`src/rtl/fft_pkg.sv`:
```
// Shared definitions for the twiddle request sequencer.
//   seq_state_e   : sequencer FSM states
//   stage_width   : width of the stage index for a transform of 2^n points
//   twiddle_index : twiddle ROM index for slot j in stage s of a 2^n-point pass
package fft_pkg;

  typedef enum logic [2:0] {
    IDLE,
    RUN,
    BUBBLE,
    GAP,
    DRAIN,
    DONE
  } seq_state_e;

  // Never narrower than one bit, so small transforms still get a legal vector.
  function automatic int stage_width(input int n);
    return (n <= 2) ? 1 : $clog2(n);
  endfunction

  // Stage s uses every 2^(n-1-s)-th twiddle; the index is kept to n-1 bits.
  function automatic int unsigned twiddle_index(input int unsigned j,
                                                input int unsigned s,
                                                input int unsigned n);
    int unsigned mask;
    mask = (32'd1 << (n - 1)) - 32'd1;
    return (j << (n - 1 - s)) & mask;
  endfunction

endpackage

```
`src/rtl/fft_index_counter.sv`:
```
// Nested butterfly index counter for one radix-2 DIT pass.
// Loop order: stage (outermost), twiddle slot j, group g (innermost), so that
// one fetched twiddle is reused across all groups of a slot.
// Ports:
//   clk, rst_n          : clock, synchronous active-low reset
//   clear               : return all counters to zero (new transform)
//   advance             : one butterfly was issued with the current indices
//   j, g, stage         : current slot, group and stage
//   g_last              : g is the last group of the current slot
//   last_of_stage       : current (j, g) is the final butterfly of the stage
//   last_of_transform   : final butterfly of the final stage
module fft_index_counter
  import fft_pkg::*;
#(
  parameter int FFT_N = 10
) (
  input  logic                           clk,
  input  logic                           rst_n,
  input  logic                           clear,
  input  logic                           advance,
  output logic [FFT_N-2:0]               j,
  output logic [FFT_N-2:0]               g,
  output logic [stage_width(FFT_N)-1:0]  stage,
  output logic                           g_last,
  output logic                           last_of_stage,
  output logic                           last_of_transform
);

  localparam int IW = FFT_N - 1;
  localparam int SW = stage_width(FFT_N);

  logic [IW-1:0] j_max;
  logic [IW-1:0] g_max;
  logic          last_stage;

  // 2^s - 1 and 2^(FFT_N-1-s) - 1; the shift overflowing to zero at the
  // extreme stage wraps to all-ones, which is exactly the wanted maximum.
  assign j_max             = (IW'(1) << stage) - IW'(1);
  assign g_max             = (IW'(1) << (SW'(FFT_N - 1) - stage)) - IW'(1);
  assign last_stage        = (stage == SW'(FFT_N - 1));
  assign g_last            = (g == g_max);
  assign last_of_stage     = g_last && (j == j_max);
  assign last_of_transform = last_of_stage && last_stage;

  always_ff @(posedge clk) begin
    if (!rst_n || clear) begin
      j     <= '0;
      g     <= '0;
      stage <= '0;
    end else if (advance) begin
      if (g_last) begin
        g <= '0;
        if (j == j_max) begin
          j <= '0;
          // Stage saturates at the last stage; it is only cleared by a new start.
          if (!last_stage) stage <= stage + 1'b1;
        end else begin
          j <= j + 1'b1;
        end
      end else begin
        g <= g + 1'b1;
      end
    end
  end

endmodule

```
`src/rtl/twiddle_request_sequencer.sv`:
```
// Sequences one radix-2 DIT FFT/IFFT pass over 2^FFT_N points and issues
// butterfly addresses plus twiddle ROM requests to the bridge.
// Ports:
//   clk, rst_n      : clock, synchronous active-low reset
//   start, ifft_in  : begin a transform (IDLE only), direction latched at start
//   out_ready       : datapath can take an issue
//   busy, done      : transform in progress / one-cycle completion pulse
//   stage           : stage of the current issue
//   bf_top, bf_bot  : operand addresses of the current issue
//   tact_rom        : issue strobe / twiddle request valid
//   ta_rom          : twiddle index
//   evenOdd         : 0 = fetch new twiddle, 1 = reuse previous twiddle
//   ifft            : latched direction
//   dbg_state       : current FSM state
//   rom_fetches, stall_cycles : statistics, present only with TWIDDLE_SEQ_STATS_EN
// Optional macro: TWIDDLE_SEQ_STATS_EN.
//
// Handshake: out_ready is sampled in RUN at a rising edge; when it is high
// the butterfly is accepted at that edge and tact_rom plus every address
// output are high/valid for exactly the following cycle. There is no
// back-pressure on a presented issue; out_ready low simply withholds one.
module twiddle_request_sequencer
  import fft_pkg::*;
#(
  parameter int FFT_N     = 10,
  parameter int STAGE_GAP = 4,
  parameter int DRAIN_LAT = 3
) (
  input  logic                          clk,
  input  logic                          rst_n,
  input  logic                          start,
  input  logic                          ifft_in,
  input  logic                          out_ready,
  output logic                          busy,
  output logic                          done,
  output logic [stage_width(FFT_N)-1:0] stage,
  output logic [FFT_N-1:0]              bf_top,
  output logic [FFT_N-1:0]              bf_bot,
  output logic                          tact_rom,
  output logic [FFT_N-2:0]              ta_rom,
  output logic                          evenOdd,
  output logic                          ifft,
  output seq_state_e                    dbg_state
`ifdef TWIDDLE_SEQ_STATS_EN
  ,
  output logic [FFT_N:0]                rom_fetches,
  output logic [15:0]                   stall_cycles
`endif
);

  localparam int SW       = stage_width(FFT_N);
  localparam int AW       = FFT_N;
  localparam int IW       = FFT_N - 1;
  localparam int WAIT_MAX = (STAGE_GAP > DRAIN_LAT) ? STAGE_GAP : DRAIN_LAT;
  localparam int WW       = $clog2(WAIT_MAX + 1);

  seq_state_e    state;
  seq_state_e    state_next;
  logic [WW-1:0] wait_cnt;

  logic [IW-1:0] cnt_j;
  logic [IW-1:0] cnt_g;
  logic [SW-1:0] cnt_stage;
  logic          g_last;
  logic          stage_last;
  logic          xform_last;

  logic          issue;
  logic          accept_start;
  logic          busy_d;
  logic          done_d;
  logic          need_bubble;
  logic [AW-1:0] top_n;
  logic [AW-1:0] bot_n;

  fft_index_counter #(
    .FFT_N(FFT_N)
  ) u_index (
    .clk              (clk),
    .rst_n            (rst_n),
    .clear            (accept_start),
    .advance          (issue),
    .j                (cnt_j),
    .g                (cnt_g),
    .stage            (cnt_stage),
    .g_last           (g_last),
    .last_of_stage    (stage_last),
    .last_of_transform(xform_last)
  );

  // A slot with a single group fetches on every issue, so two fetches would
  // land back to back unless a bubble separates them.
  assign need_bubble = (cnt_g == '0) && g_last;

  // bf_top = g * 2^(s+1) + j, bf_bot = bf_top + 2^s
  assign top_n = (({1'b0, cnt_g} << 1) << cnt_stage) | {1'b0, cnt_j};
  assign bot_n = top_n + (AW'(1) << cnt_stage);

  assign dbg_state = state;

  // State register
  always_ff @(posedge clk) begin
    if (!rst_n) state <= IDLE;
    else        state <= state_next;
  end

  // Dwell counter for GAP and DRAIN; restarts on every state change.
  always_ff @(posedge clk) begin
    if (!rst_n || (state_next != state)) wait_cnt <= '0;
    else                                 wait_cnt <= wait_cnt + 1'b1;
  end

  // Next-state logic
  always_comb begin
    state_next = state;
    case (state)
      IDLE:   if (start) state_next = RUN;
      RUN: begin
        if (out_ready) begin
          if (xform_last)       state_next = DRAIN;
          else if (stage_last)  state_next = GAP;
          else if (need_bubble) state_next = BUBBLE;
        end
      end
      BUBBLE: state_next = RUN;
      GAP:    if (wait_cnt == WW'(STAGE_GAP - 1)) state_next = RUN;
      DRAIN:  if (wait_cnt == WW'(DRAIN_LAT - 1)) state_next = DONE;
      DONE:   state_next = IDLE;
      default: state_next = IDLE;
    endcase
  end

  // Output decode (registered below)
  always_comb begin
    issue        = (state == RUN) && out_ready;
    accept_start = (state == IDLE) && start;
    busy_d       = (state_next != IDLE);
    done_d       = (state_next == DONE);
  end

  always_ff @(posedge clk) begin
    if (!rst_n) begin
      busy     <= 1'b0;
      done     <= 1'b0;
      tact_rom <= 1'b0;
      ifft     <= 1'b0;
      stage    <= '0;
      bf_top   <= '0;
      bf_bot   <= '0;
      ta_rom   <= '0;
      evenOdd  <= 1'b0;
    end else begin
      busy     <= busy_d;
      done     <= done_d;
      tact_rom <= issue;
      if (accept_start) ifft <= ifft_in;
      if (issue) begin
        bf_top  <= top_n;
        bf_bot  <= bot_n;
        ta_rom  <= IW'(twiddle_index(32'(cnt_j), 32'(cnt_stage), FFT_N));
        evenOdd <= (cnt_g != '0);
      end
      // Stage follows each issue, then moves to the new stage during GAP.
      if (accept_start)                 stage <= '0;
      else if (issue || (state == GAP)) stage <= cnt_stage;
    end
  end

`ifdef TWIDDLE_SEQ_STATS_EN
  always_ff @(posedge clk) begin
    if (!rst_n || accept_start) begin
      rom_fetches  <= '0;
      stall_cycles <= '0;
    end else begin
      if (issue && (cnt_g == '0)) rom_fetches <= rom_fetches + 1'b1;
      if ((state == RUN) && !out_ready && (stall_cycles != 16'hFFFF))
        stall_cycles <= stall_cycles + 1'b1;
    end
  end
`endif

endmodule

```
`config.mk`:
```
export PLATFORM = ihp-sg13g2
export DESIGN_NAME = twiddle_request_sequencer
export DESIGN_NICKNAME = d
export VERILOG_FILES = /design/src/rtl/fft_pkg.sv /design/src/rtl/fft_index_counter.sv /design/src/rtl/twiddle_request_sequencer.sv
export SDC_FILE = /design/constraint.sdc
export NUM_CORES = 1
export LEC_CHECK = 0
export ABC_AREA = 1
export BUFFER_PORTS_ARGS = -buffer_cell sg13g2_buf_2
export CAP_MARGIN = 20
export CORE_UTILIZATION = 45
export CTS_CLUSTER_SIZE = 6
export DETAILED_ROUTE_END_ITERATION = 8
export GPL_ROUTABILITY_DRIVEN = 0
export HOLD_SLACK_MARGIN = 0.03
export MAX_ROUTING_LAYER = Metal4
export PLACE_DENSITY = 0.62
export SYNTH_ARGS = -nofsm -noshare
export SYNTH_HDL_FRONTEND = slang
export SYNTH_SLANG_ARGS = --single-unit
```
`constraint.sdc`:
```
create_clock -name clk -period 2.4 [get_ports clk]
set_clock_uncertainty 0.1 [all_clocks]
set_input_delay 0.24 -clock clk [delete_from_list [all_inputs] [get_ports clk]]
set_output_delay 0.24 -clock clk [all_outputs]
set_load 0.01 [all_outputs]
```
* Word level (Yosys, flattened, before mapping)
Index checks and enable logic that the tools add are counted.
W data, S select, Z words.
** Word-level totals
- Register bits after elaboration :: 66
- Output and inout bits :: 41
- Logic and storage cells :: 68
- Input port bits :: 5
** Cells by class
- Bitwise gates (word level) :: 3
- $add $sub $neg :: 9
- Eq/ne operators :: 11
- Reduce and logical (&&, ||, !) cells :: 16
- Mux-type cells :: 10
- Shift-type cells :: 5
** Operators with widths (count)
- $shl A9 B32 Y9 :: 1
- $mux W3 :: 7
- $add A9 B1 Y9 const B :: 2
- $eq A9 B9 Y1 :: 2
- $mux W9 :: 2
- $shl A1 B4 Y9 const A :: 2
- $sub A9 B2 Y9 const B :: 2
- $pmux W3 S5 :: 1
- $eq A3 B2 Y1 const B :: 4
- $add A10 B10 Y10 :: 1
- $or A10 B9 Y10 :: 1
- $shl A1 B4 Y10 const A :: 1
- $shl A10 B4 Y10 :: 1
- $logic_not A9 Y1 :: 1
- $reduce_bool A9 Y1 :: 1
- $eq A3 B3 Y1 const B :: 2
- $logic_and A1 B1 Y1 :: 5
- $sub A4 B4 Y5 const A :: 1
- $add A4 B1 Y4 const B :: 1
- $eq A4 B4 Y1 const B :: 1
- $reduce_and A4 Y1 :: 1
- $sub A4 B4 Y4 const A :: 1
- $add A3 B1 Y3 const B :: 1
- $eq A3 B1 Y1 const B :: 1
- other kinds (8) :: 11

* Logic depth before layout (Yosys ltp)
Gate-level depths: netlist of the first run.
- Depth after elaboration :: 12
- Depth in mapped cells :: 23
- Mapped depth without buffers :: 22

* By module
A second synthesis of the first run with hierarchy kept.
** Second synthesis, totals
- Cells, all modules :: 651
- Area total of the unflattened synthesis :: 8335.1 um^2
** By module, submodules not included
- twiddle_request_sequencer :: cells an instance 406, area an instance 5234.3 um^2, seq. area each 2155.5 um^2, instances 1
- fft_index_counter :: cells an instance 245, area an instance 3100.8 um^2, seq. area each 1077.8 um^2, instances 1

* Least setup slack after synthesis of the first run
No wires, ideal clock.
- Path type :: register to register
- From :: register u_index.stage[1]
- To :: register u_index.j[8]
- Period minus slack after synthesis :: 1.954 ns
- Arrival :: 1.734 ns
- Buffers on the path :: 1
- Path slack :: 0.446 ns
- Stages on the path, launching flop included :: 18
- Library setup time :: 0.120 ns
- Required time :: 2.180 ns
- Cell sequence :: dfrbpq_1 buf_8 nor2_2 nand2_2 nor2_1 xnor2_1 nor3_1 nand2_1 nor3_2 nand3_1 nor2_2 nand2_2 nor2_2 nand2_2 nor2_2 nand2_2 xor2_1 nor2_2
** On the way
- Longest elaborated chain between the ends :: 5
- Elaborated cells on any way between the ends :: 9
- Those cells by class :: 3 x add/sub; 2 x eq/ne; 2 x shift; 1 x mux; 1 x reduce/logical
** Ends and longest elaborated chain
- from (decl) :: line fft_index_counter.sv:23 : output logic [stage_width(FFT_N)-1:0] stage,
- from (signal assigned) :: line fft_index_counter.sv:56 : if (!last_stage) stage <= stage + 1'b1;
- $sub A4 B4 Y4 :: line fft_index_counter.sv:39 : assign g_max = (IW'(1) << (SW'(FFT_N - 1) - stage)) - IW'(1);
- $shl A1 B4 Y9 :: line fft_index_counter.sv:39
- $sub A9 B2 Y9 :: line fft_index_counter.sv:39
- $eq A9 B9 Y1 :: line fft_index_counter.sv:41 : assign g_last = (g == g_max);
- $reduce_and A2 Y1 (no line)
- to (signal assigned) :: line fft_index_counter.sv:58 : j <= j + 1'b1;
- to (decl) :: line fft_index_counter.sv:21 : output logic [FFT_N-2:0] j,
Parallel ways exist; a longest one is shown, timed or not.
A chain may end at the register's enable or synchronous reset.

* Worst setup path in the final report of the first run
- From :: register u_index.stage[2]
- To :: register u_index.j[8]
The elaborated chain is that of the path after synthesis.

==> results of run 1 <==
-- area by class of cell --
class,count,area [sq um]
clock inverters,14,76.2
repair buffers,99,842
fillers,955,7000
flip-flops and latches,66,3240
multi-input cells,408,3700
clock buffers,17,392
tie cells,66,479
inverters,66,379
-- power by group through the flow --
stage / clock, mW / sequential [mW] / combinational [mW]
after CTS: 0.885 / 1.53 / 0.102
after detailed placement: 0 / 1.55 / 0.0988
after floorplan: 0 / 1.55 / 0.0541
final: 0.861 / 1.53 / 0.103
after global placement: 0 / 1.55 / 0.0979
after global routing: 0.938 / 1.53 / 0.118
-- state kept, by name, indices dropped and copies added, names as in the netlist --
| signal | count |
|---|---|
| busy | 1 |
| stage | 4 |
| ta_rom | 9 |
| u_index.g | 9 |
| evenOdd | 1 |
| ifft | 1 |
| tact_rom | 1 |
| u_index.j | 9 |
| bf_bot | 10 |
| u_index.stage | 4 |
| dbg_state | 3 |
| wait_cnt | 3 |
| done | 1 |
| bf_top | 10 |
-- worst paths after layout --
| path | to | slack (ns) | depth (start not counted) |
|---|---|---|---|
| min reg2reg | bf_top[0] | 0.19 | 2 |
| min | ifft | 0.05 | 3 |
| max reg2reg | u_index.j[8] | 0.19 | 18 |
| max | u_index.j[8] | 0.19 | 18 |
-- cell usage in the layout, fill, tap and decap left out, types with 2 or more instances in the layout --
cell type,count
nand2b_1,9
dfrbpq_1,62
nand2_2,7
a21oi_1,54
xnor2_1,18
nand3_1,26
tiehi,66
nor2_1,63
dlygate4sd3_1,3
xor2_1,5
buf_1,46
a22oi_1,8
inv_1,75
nand4_1,6
dfrbpq_2,4
a21o_1,5
nor2b_1,6
nor4_2,3
buf_8,16
inv_2,2
inv_4,3
nor2_2,11
nor3_1,32
buf_4,2
nor4_1,3
nand2_1,89
buf_2,49
o21ai_1,58
a221oi_1,2
-- kinds of logic after synthesis --
| group | after synthesis | synth area share (%) |
|---|---|---|
| other cells | 1 | 0.0960 |
| buf+inv | 93 | 8.57 |
| flops | 66 | 42.8 |
| xor+xnor | 23 | 4.42 |
| simple gates | 258 | 28.3 |
| compound gates | 127 | 15.8 |
-- metal layers --
| layer | global-route usage [%] | vias up | share of wire, % |
|---|---|---|---|
| Metal5 | - | - | 0 |
| Metal4 | 0.101 | 0 | 4.2 |
| Metal3 | 14.0 | 146 | 45 |
| Metal2 | 21.1 | 1933 | 50 |
| Metal1 | - | 2177 | - |
-- critical path, cell delays in order, from the launching register on --
cell and delay, ns:
dfrbpq_2 0.25, inv_4 0.06, nor2_2 0.13, inv_1 0.10, nor2_1 0.12, inv_1 0.08, nand2b_1 0.06, nor2_1 0.05
nand3b_1 0.18, nor3_2 0.15, nand3_1 0.16, nor2_2 0.11, nand2_2 0.07, nor2_2 0.08, nand2_2 0.06, nor2_2 0.08
nand2_2 0.07, xor2_1 0.11, nor2_2 0.05
-- timing repair --
action                     in CTS  in global routing
setup endpoints to repair       0                 13
resized for setup               0                 11
hold endpoints to repair        4                  0
setup buffers                   0                  9
hold buffers                    3                  0
==> flow_summary_export.csv, run 1 <==
group,metric,value,unit
yosys,synth_ff_type,"dfrbpq_1",
timing,drv_fanout,1,
route,dr.first_iter.drc_count,226,
final_layout,finalNonFillerCells,736,
clock_network,cts_made_buffers,17,
floorplan,ios,46,
route,wl_metal4,704,um
timing,fmax,452,MHz
placed_design,pre_cts_slack,0.134,ns
timing,relSlewSlack,85.5,%
placed_design,dp.cells,693,
placed_design,dp_hpwl,13.5,mm
floorplan,core,16100,sq um
clock_network,cts_tree,"built",
status,violations,"max-fanout violations",
clock_network,cts_root_buf,"buf_4",
grt,grt_pass1_vias,4258,
power_and_ir_drop,pwr-share-seq,61.4,%
timing,hold_viol_final,0,
grt,grt_usage,11.9,%
yosys,ys_top_cells_by_area,"dfrbpq_1 43%, nand2_1 8.6%, o21ai_1 7.0%, a21oi_1 6.5%, nor2_1 6.3%",
clock_network,cts_max_path_buffers,2,
placed_design,io_buffers,45,
placed_design,place_area,8490,sq um
floorplan,n_tap_cell,0,
yosys,syn_area,7560,sq um
power_and_ir_drop,p_comb_share,4.1,%
power_and_ir_drop,intPower,2.08,mW
timing,setup_slack,0.188,ns
yosys,yosys.area.top_type,"dfrbpq_1",
grt,grt_pass1_wl,26.6,mm
final_layout,nets,729,
yosys,postSynthCellCount,568,
power_and_ir_drop,clkPwrFrac,34.5,%
floorplan,rows,33,
grt,grt_start_max_net_pins,17,
final_layout,final_core_util,56.5,%
floorplan,die_area,27100,sq um
worst_setup_path,endpoint_kind,"register",
timing,holdWs,0.0515,ns
power_and_ir_drop,total_power,2.50,mW
yosys,synth_cell_type_count,29,
job,max-cap-violations,0,
route,wl_metal3,7.55,mm
timing,fin_tns_setup,0,ns
route,wl_per_cell,22.6,um
clock_network,clkLatencyLatePin,0.33,ns
clock_network,clkTransAtPathRegs,0.03,ns
worst_setup_path,crit_path_start,"u_index.stage[2]",
timing,maxSlewViolCount,0,
timing,worstMarginPinSlew,0.363,ns
route,dr.pass1.iters,4,
worst_setup_path,worstSetupPathType,"reg -> reg",
yosys,ys_warn_count,1,
min_path,hp-class,"in -> reg",
route,wl,16.6,mm
grt,antenna_found_initial,0,
grt,grt_overflow,0,
yosys,synth_top_area_share,42.8,%
final_layout,fin_area,9100,sq um
power_and_ir_drop,p_switching,0.418,mW
final_layout,layout-drive-gt1-share,13.3,%
route,vias,4256,
floorplan,die_h,165,um
worst_setup_path,cp_max_fo,7,
power_and_ir_drop,sw_frac_of_total,16.7,%
floorplan,initial_utilization,46.9,%
yosys,ys_seq_elements,66,
route,wl_metal2,8.35,mm
clock_network,ctsHtreeMaxLevel,4,
clock_network,cts_num_sinks,66,
status,outcome,"finished, violations left",
power_and_ir_drop,ir_drop,2.10,mV
timing,period_share,92.2,%
worst_setup_path,reg2reg_from,"u_index.stage[2]",
route,vias_per_cell,5.78,
final_layout,area_growth,20.5,%
min_path,holdCritStartpoint,"start",
timing,setup_viol,0,
route,ant_nets,0,
yosys,synth_most_common_cell,"nand2_1",
power_and_ir_drop,p_per_area,274,nW/um^2
floorplan,die_width,165,um
yosys,postSynthAreaPerCell,13.3,sq um
route,route.detailed.drc,0,
yosys,synth_common_cells,"90 x nand2_1, 66 x dfrbpq_1, 66 x nor2_1",
timing,fin_crit,2.21,ns
yosys,ys_seq_area_share,42.8,%
power_and_ir_drop,power_leakage,470,nW
worst_setup_path,crit_required,2.51,ns
worst_setup_path,worstSetupStartpointType,"register",
final_layout,antennaDiodeCount,0,
worst_setup_path,worstPathArrival,2.33,ns
Power figures use the tool's default switching activity.
==> run 2, diff against run 1 <==
--- a/config.mk
+++ b/config.mk
@@ -6,15 +6,16 @@
 export NUM_CORES = 1
 export LEC_CHECK = 0
 export ABC_AREA = 1
-export BUFFER_PORTS_ARGS = -buffer_cell sg13g2_buf_2
 export CAP_MARGIN = 20
 export CORE_UTILIZATION = 45
 export CTS_CLUSTER_SIZE = 6
 export DETAILED_ROUTE_END_ITERATION = 8
+export DONT_BUFFER_PORTS = 1
 export GPL_ROUTABILITY_DRIVEN = 0
 export HOLD_SLACK_MARGIN = 0.03
 export MAX_ROUTING_LAYER = Metal4
-export PLACE_DENSITY = 0.62
+export PLACE_DENSITY = 0.59
+export REMOVE_ABC_BUFFERS = 1
 export SYNTH_ARGS = -nofsm -noshare
 export SYNTH_HDL_FRONTEND = slang
 export SYNTH_SLANG_ARGS = --single-unit
==> run 2 against run 1 <==
Against the previous run:
- the flow still finishes with violations (max-fanout violations)
- flip-flop and latch count stayed put
- final area down 4.5%
- final cell count down 6.0%
- routed wire length is 1.6% higher
- worst setup slack worse by 0.0079 ns
- critical endpoint unchanged
- hold slack improved by 0.011 ns
- combinational power fell by 25%
- via count decreased by 3.3%
- die area unchanged
- maximum frequency fell by 0.36%
- clock power is 1% higher
- register-to-register slack barely moved
==> flow_summary_export.csv, run 2 (same netlist as run 1, synthesis figures left out) <==
group,metric,value,unit
timing,worstMarginPinSlew,0.369,ns
final_layout,final_cell_mix,"89 x nand2_1, 75 x inv_1, 66 x tiehi",
route,dr.pass1.iters,5,
route,wl_metal3,7.37,mm
status,violations,"max-fanout violations",
final_layout,antennaDiodeCount,0,
worst_setup_path,cp_max_fo,6,
clock_network,cts_tree,"built",
worst_setup_path,crit_path_end,"u_index.j[8]",
clock_network,cts_root_buf,"buf_4",
final_layout,layout_commonest_cell,"nand2_1",
route,vias_per_cell,5.95,
timing,drv_fanout,1,
floorplan,die_h,165,um
grt,grt_overflow,0,
clock_network,cts_max_path_buffers,2,
timing,setup_slack,0.180,ns
final_layout,final_core_util,54.0,%
power_and_ir_drop,p_per_area,287,nW/um^2
grt,grt_pass1_wl,26.2,mm
timing,fin_tns_setup,0,ns
route,wl_per_cell,24.4,um
timing,fmax,450,MHz
grt,antenna_found_initial,0,
grt,grt_usage,11.9,%
job,max-cap-violations,0,
worst_setup_path,regToRegSetupSlack,0.18,ns
clock_network,clkTransAtPathRegs,0.03,ns
worst_setup_path,r2r_cells,18,
final_layout,nets,685,
timing,period_share,92.5,%
min_path,hp-class,"in -> reg",
worst_setup_path,crit_path_start,"u_index.stage[3]",
power_and_ir_drop,power_leakage,494,nW
route,wl,16.9,mm
route,vias,4116,
status,outcome,"finished, violations left",
worst_setup_path,worstSetupStartpointType,"register",
timing,relSlewSlack,85.3,%
route,dr.first_iter.drc_count,277,
power_and_ir_drop,ir_drop,2.54,mV
worst_setup_path,reg2reg_from,"u_index.stage[3]",
route,route.detailed.drc,0,
timing,maxSlewViolCount,0,
final_layout,layout-drive-gt1-share,6.65,%
final_layout,reg_top3,"bf_bot x10, bf_top x10",
floorplan,n_tap_cell,0,
worst_setup_path,crit_required,2.51,ns
timing,rsz0062_at_grt,"false",
floorplan,rows,33,
timing,holdWs,0.0626,ns
timing,setup_viol,0,
clock_network,ctsHtreeMaxLevel,4,
worst_setup_path,endpoint_kind,"register",
grt,grt_pass1_vias,4032,
route,wl_metal4,1.31,mm
placed_design,io_buffers,0,
clock_network,clkLatencyLatePin,0.34,ns
floorplan,die_area,27100,sq um
floorplan,ios,46,
worst_setup_path,rr_endpoint,"u_index.j[8]",
placed_design,dp_hpwl,13.2,mm
floorplan,core,16100,sq um
route,ant_nets,0,
timing,fin_crit,2.22,ns
floorplan,die_width,165,um
worst_setup_path,worstSetupPathType,"reg -> reg",
clock_network,cts_made_buffers,17,
final_layout,area_growth,15.1,%
timing,hold_viol_final,0,
clock_network,cts_num_sinks,66,
grt,grt_start_max_net_pins,28,
power_and_ir_drop,total_power,2.49,mW
placed_design,pre_cts_slack,0.0622,ns
floorplan,initial_utilization,46.9,%
worst_setup_path,worstPathArrival,2.33,ns
route,wl_metal2,8.18,mm
[run 2: cell types whose count changed in the layout (fill, tap and decap cells not counted), sizes merged]
cell  before  now
buf      113   69
[run 2: cell type report]
| type | instances | area [sq um] |
|---|---|---|
| fillers | 942 | 7410 |
| multi-input cells | 408 | 3680 |
| flip-flops and latches | 66 | 3240 |
| tie cells | 66 | 479 |
| repair buffers | 55 | 457 |
| clock buffers | 17 | 392 |
| inverters | 66 | 379 |
| clock inverters | 14 | 76.2 |
[run 2: per-layer routing]
metal   global-route usage (%)  up-vias  share of wire [%]
Metal5                       -        -                  0
Metal4                   0.439        0                7.8
Metal3                    13.8      167                 44
Metal2                    21.0     1849                 48
Metal1                       -     2100                  -
[run 2: worst min path at each step]
| stage | cells past startpoint | slack [ns] | endpoint | from |
|---|---|---|---|---|
| floorplan | 1 | 0.18 | wait_cnt[0] | wait_cnt[0] |
| global placement | 1 | 0.20 | wait_cnt[0] | wait_cnt[0] |
| detailed placement | 1 | 0.21 | wait_cnt[0] | wait_cnt[0] |
| CTS | 4 | 0.04 | dbg_state[0] | out_ready |
| global route | 4 | 0.05 | dbg_state[0] | out_ready |
| finish | 4 | 0.06 | dbg_state[0] | out_ready |
[run 2: per-stage QoR]
stage	cell area [sq um]	std cells
3_5_place_dp	8050	644
4_1_cts	8570	678
6_report	8700	692
3_3_place_gp	8050	644
2_1_floorplan	7760	606
5_1_grt	8700	692
[run 2: power by group]
part           switching, mW  internal (mW)
clock                  0.353          0.520
sequential            0.0190           1.52
combinational         0.0547         0.0227
total                  0.427           2.06
[run 2: critical path: stages, from the launching register on]
cell	delay [ns]
dfrbpq_1	0.26
nor2_2	0.15
buf_1	0.13
nand2_1	0.08
nand2_1	0.07
nor2_1	0.07
nor4_2	0.13
nand3b_1	0.16
nor3_2	0.15
nand3_1	0.11
buf_4	0.11
nor2_2	0.07
nand2_2	0.06
nor2_2	0.08
nand2_2	0.06
nor2_2	0.09
nand2_2	0.07
xor2_1	0.11
nor2_2	0.05
[run 2: what timing repair did]
item | CTS | global route
gates resized for setup | 0 | 6
setup buffers | 0 | 10
endpoints found under the setup margin | 0 | 12
hold endpoints to repair | 28 | 0
hold buffers | 3 | 0
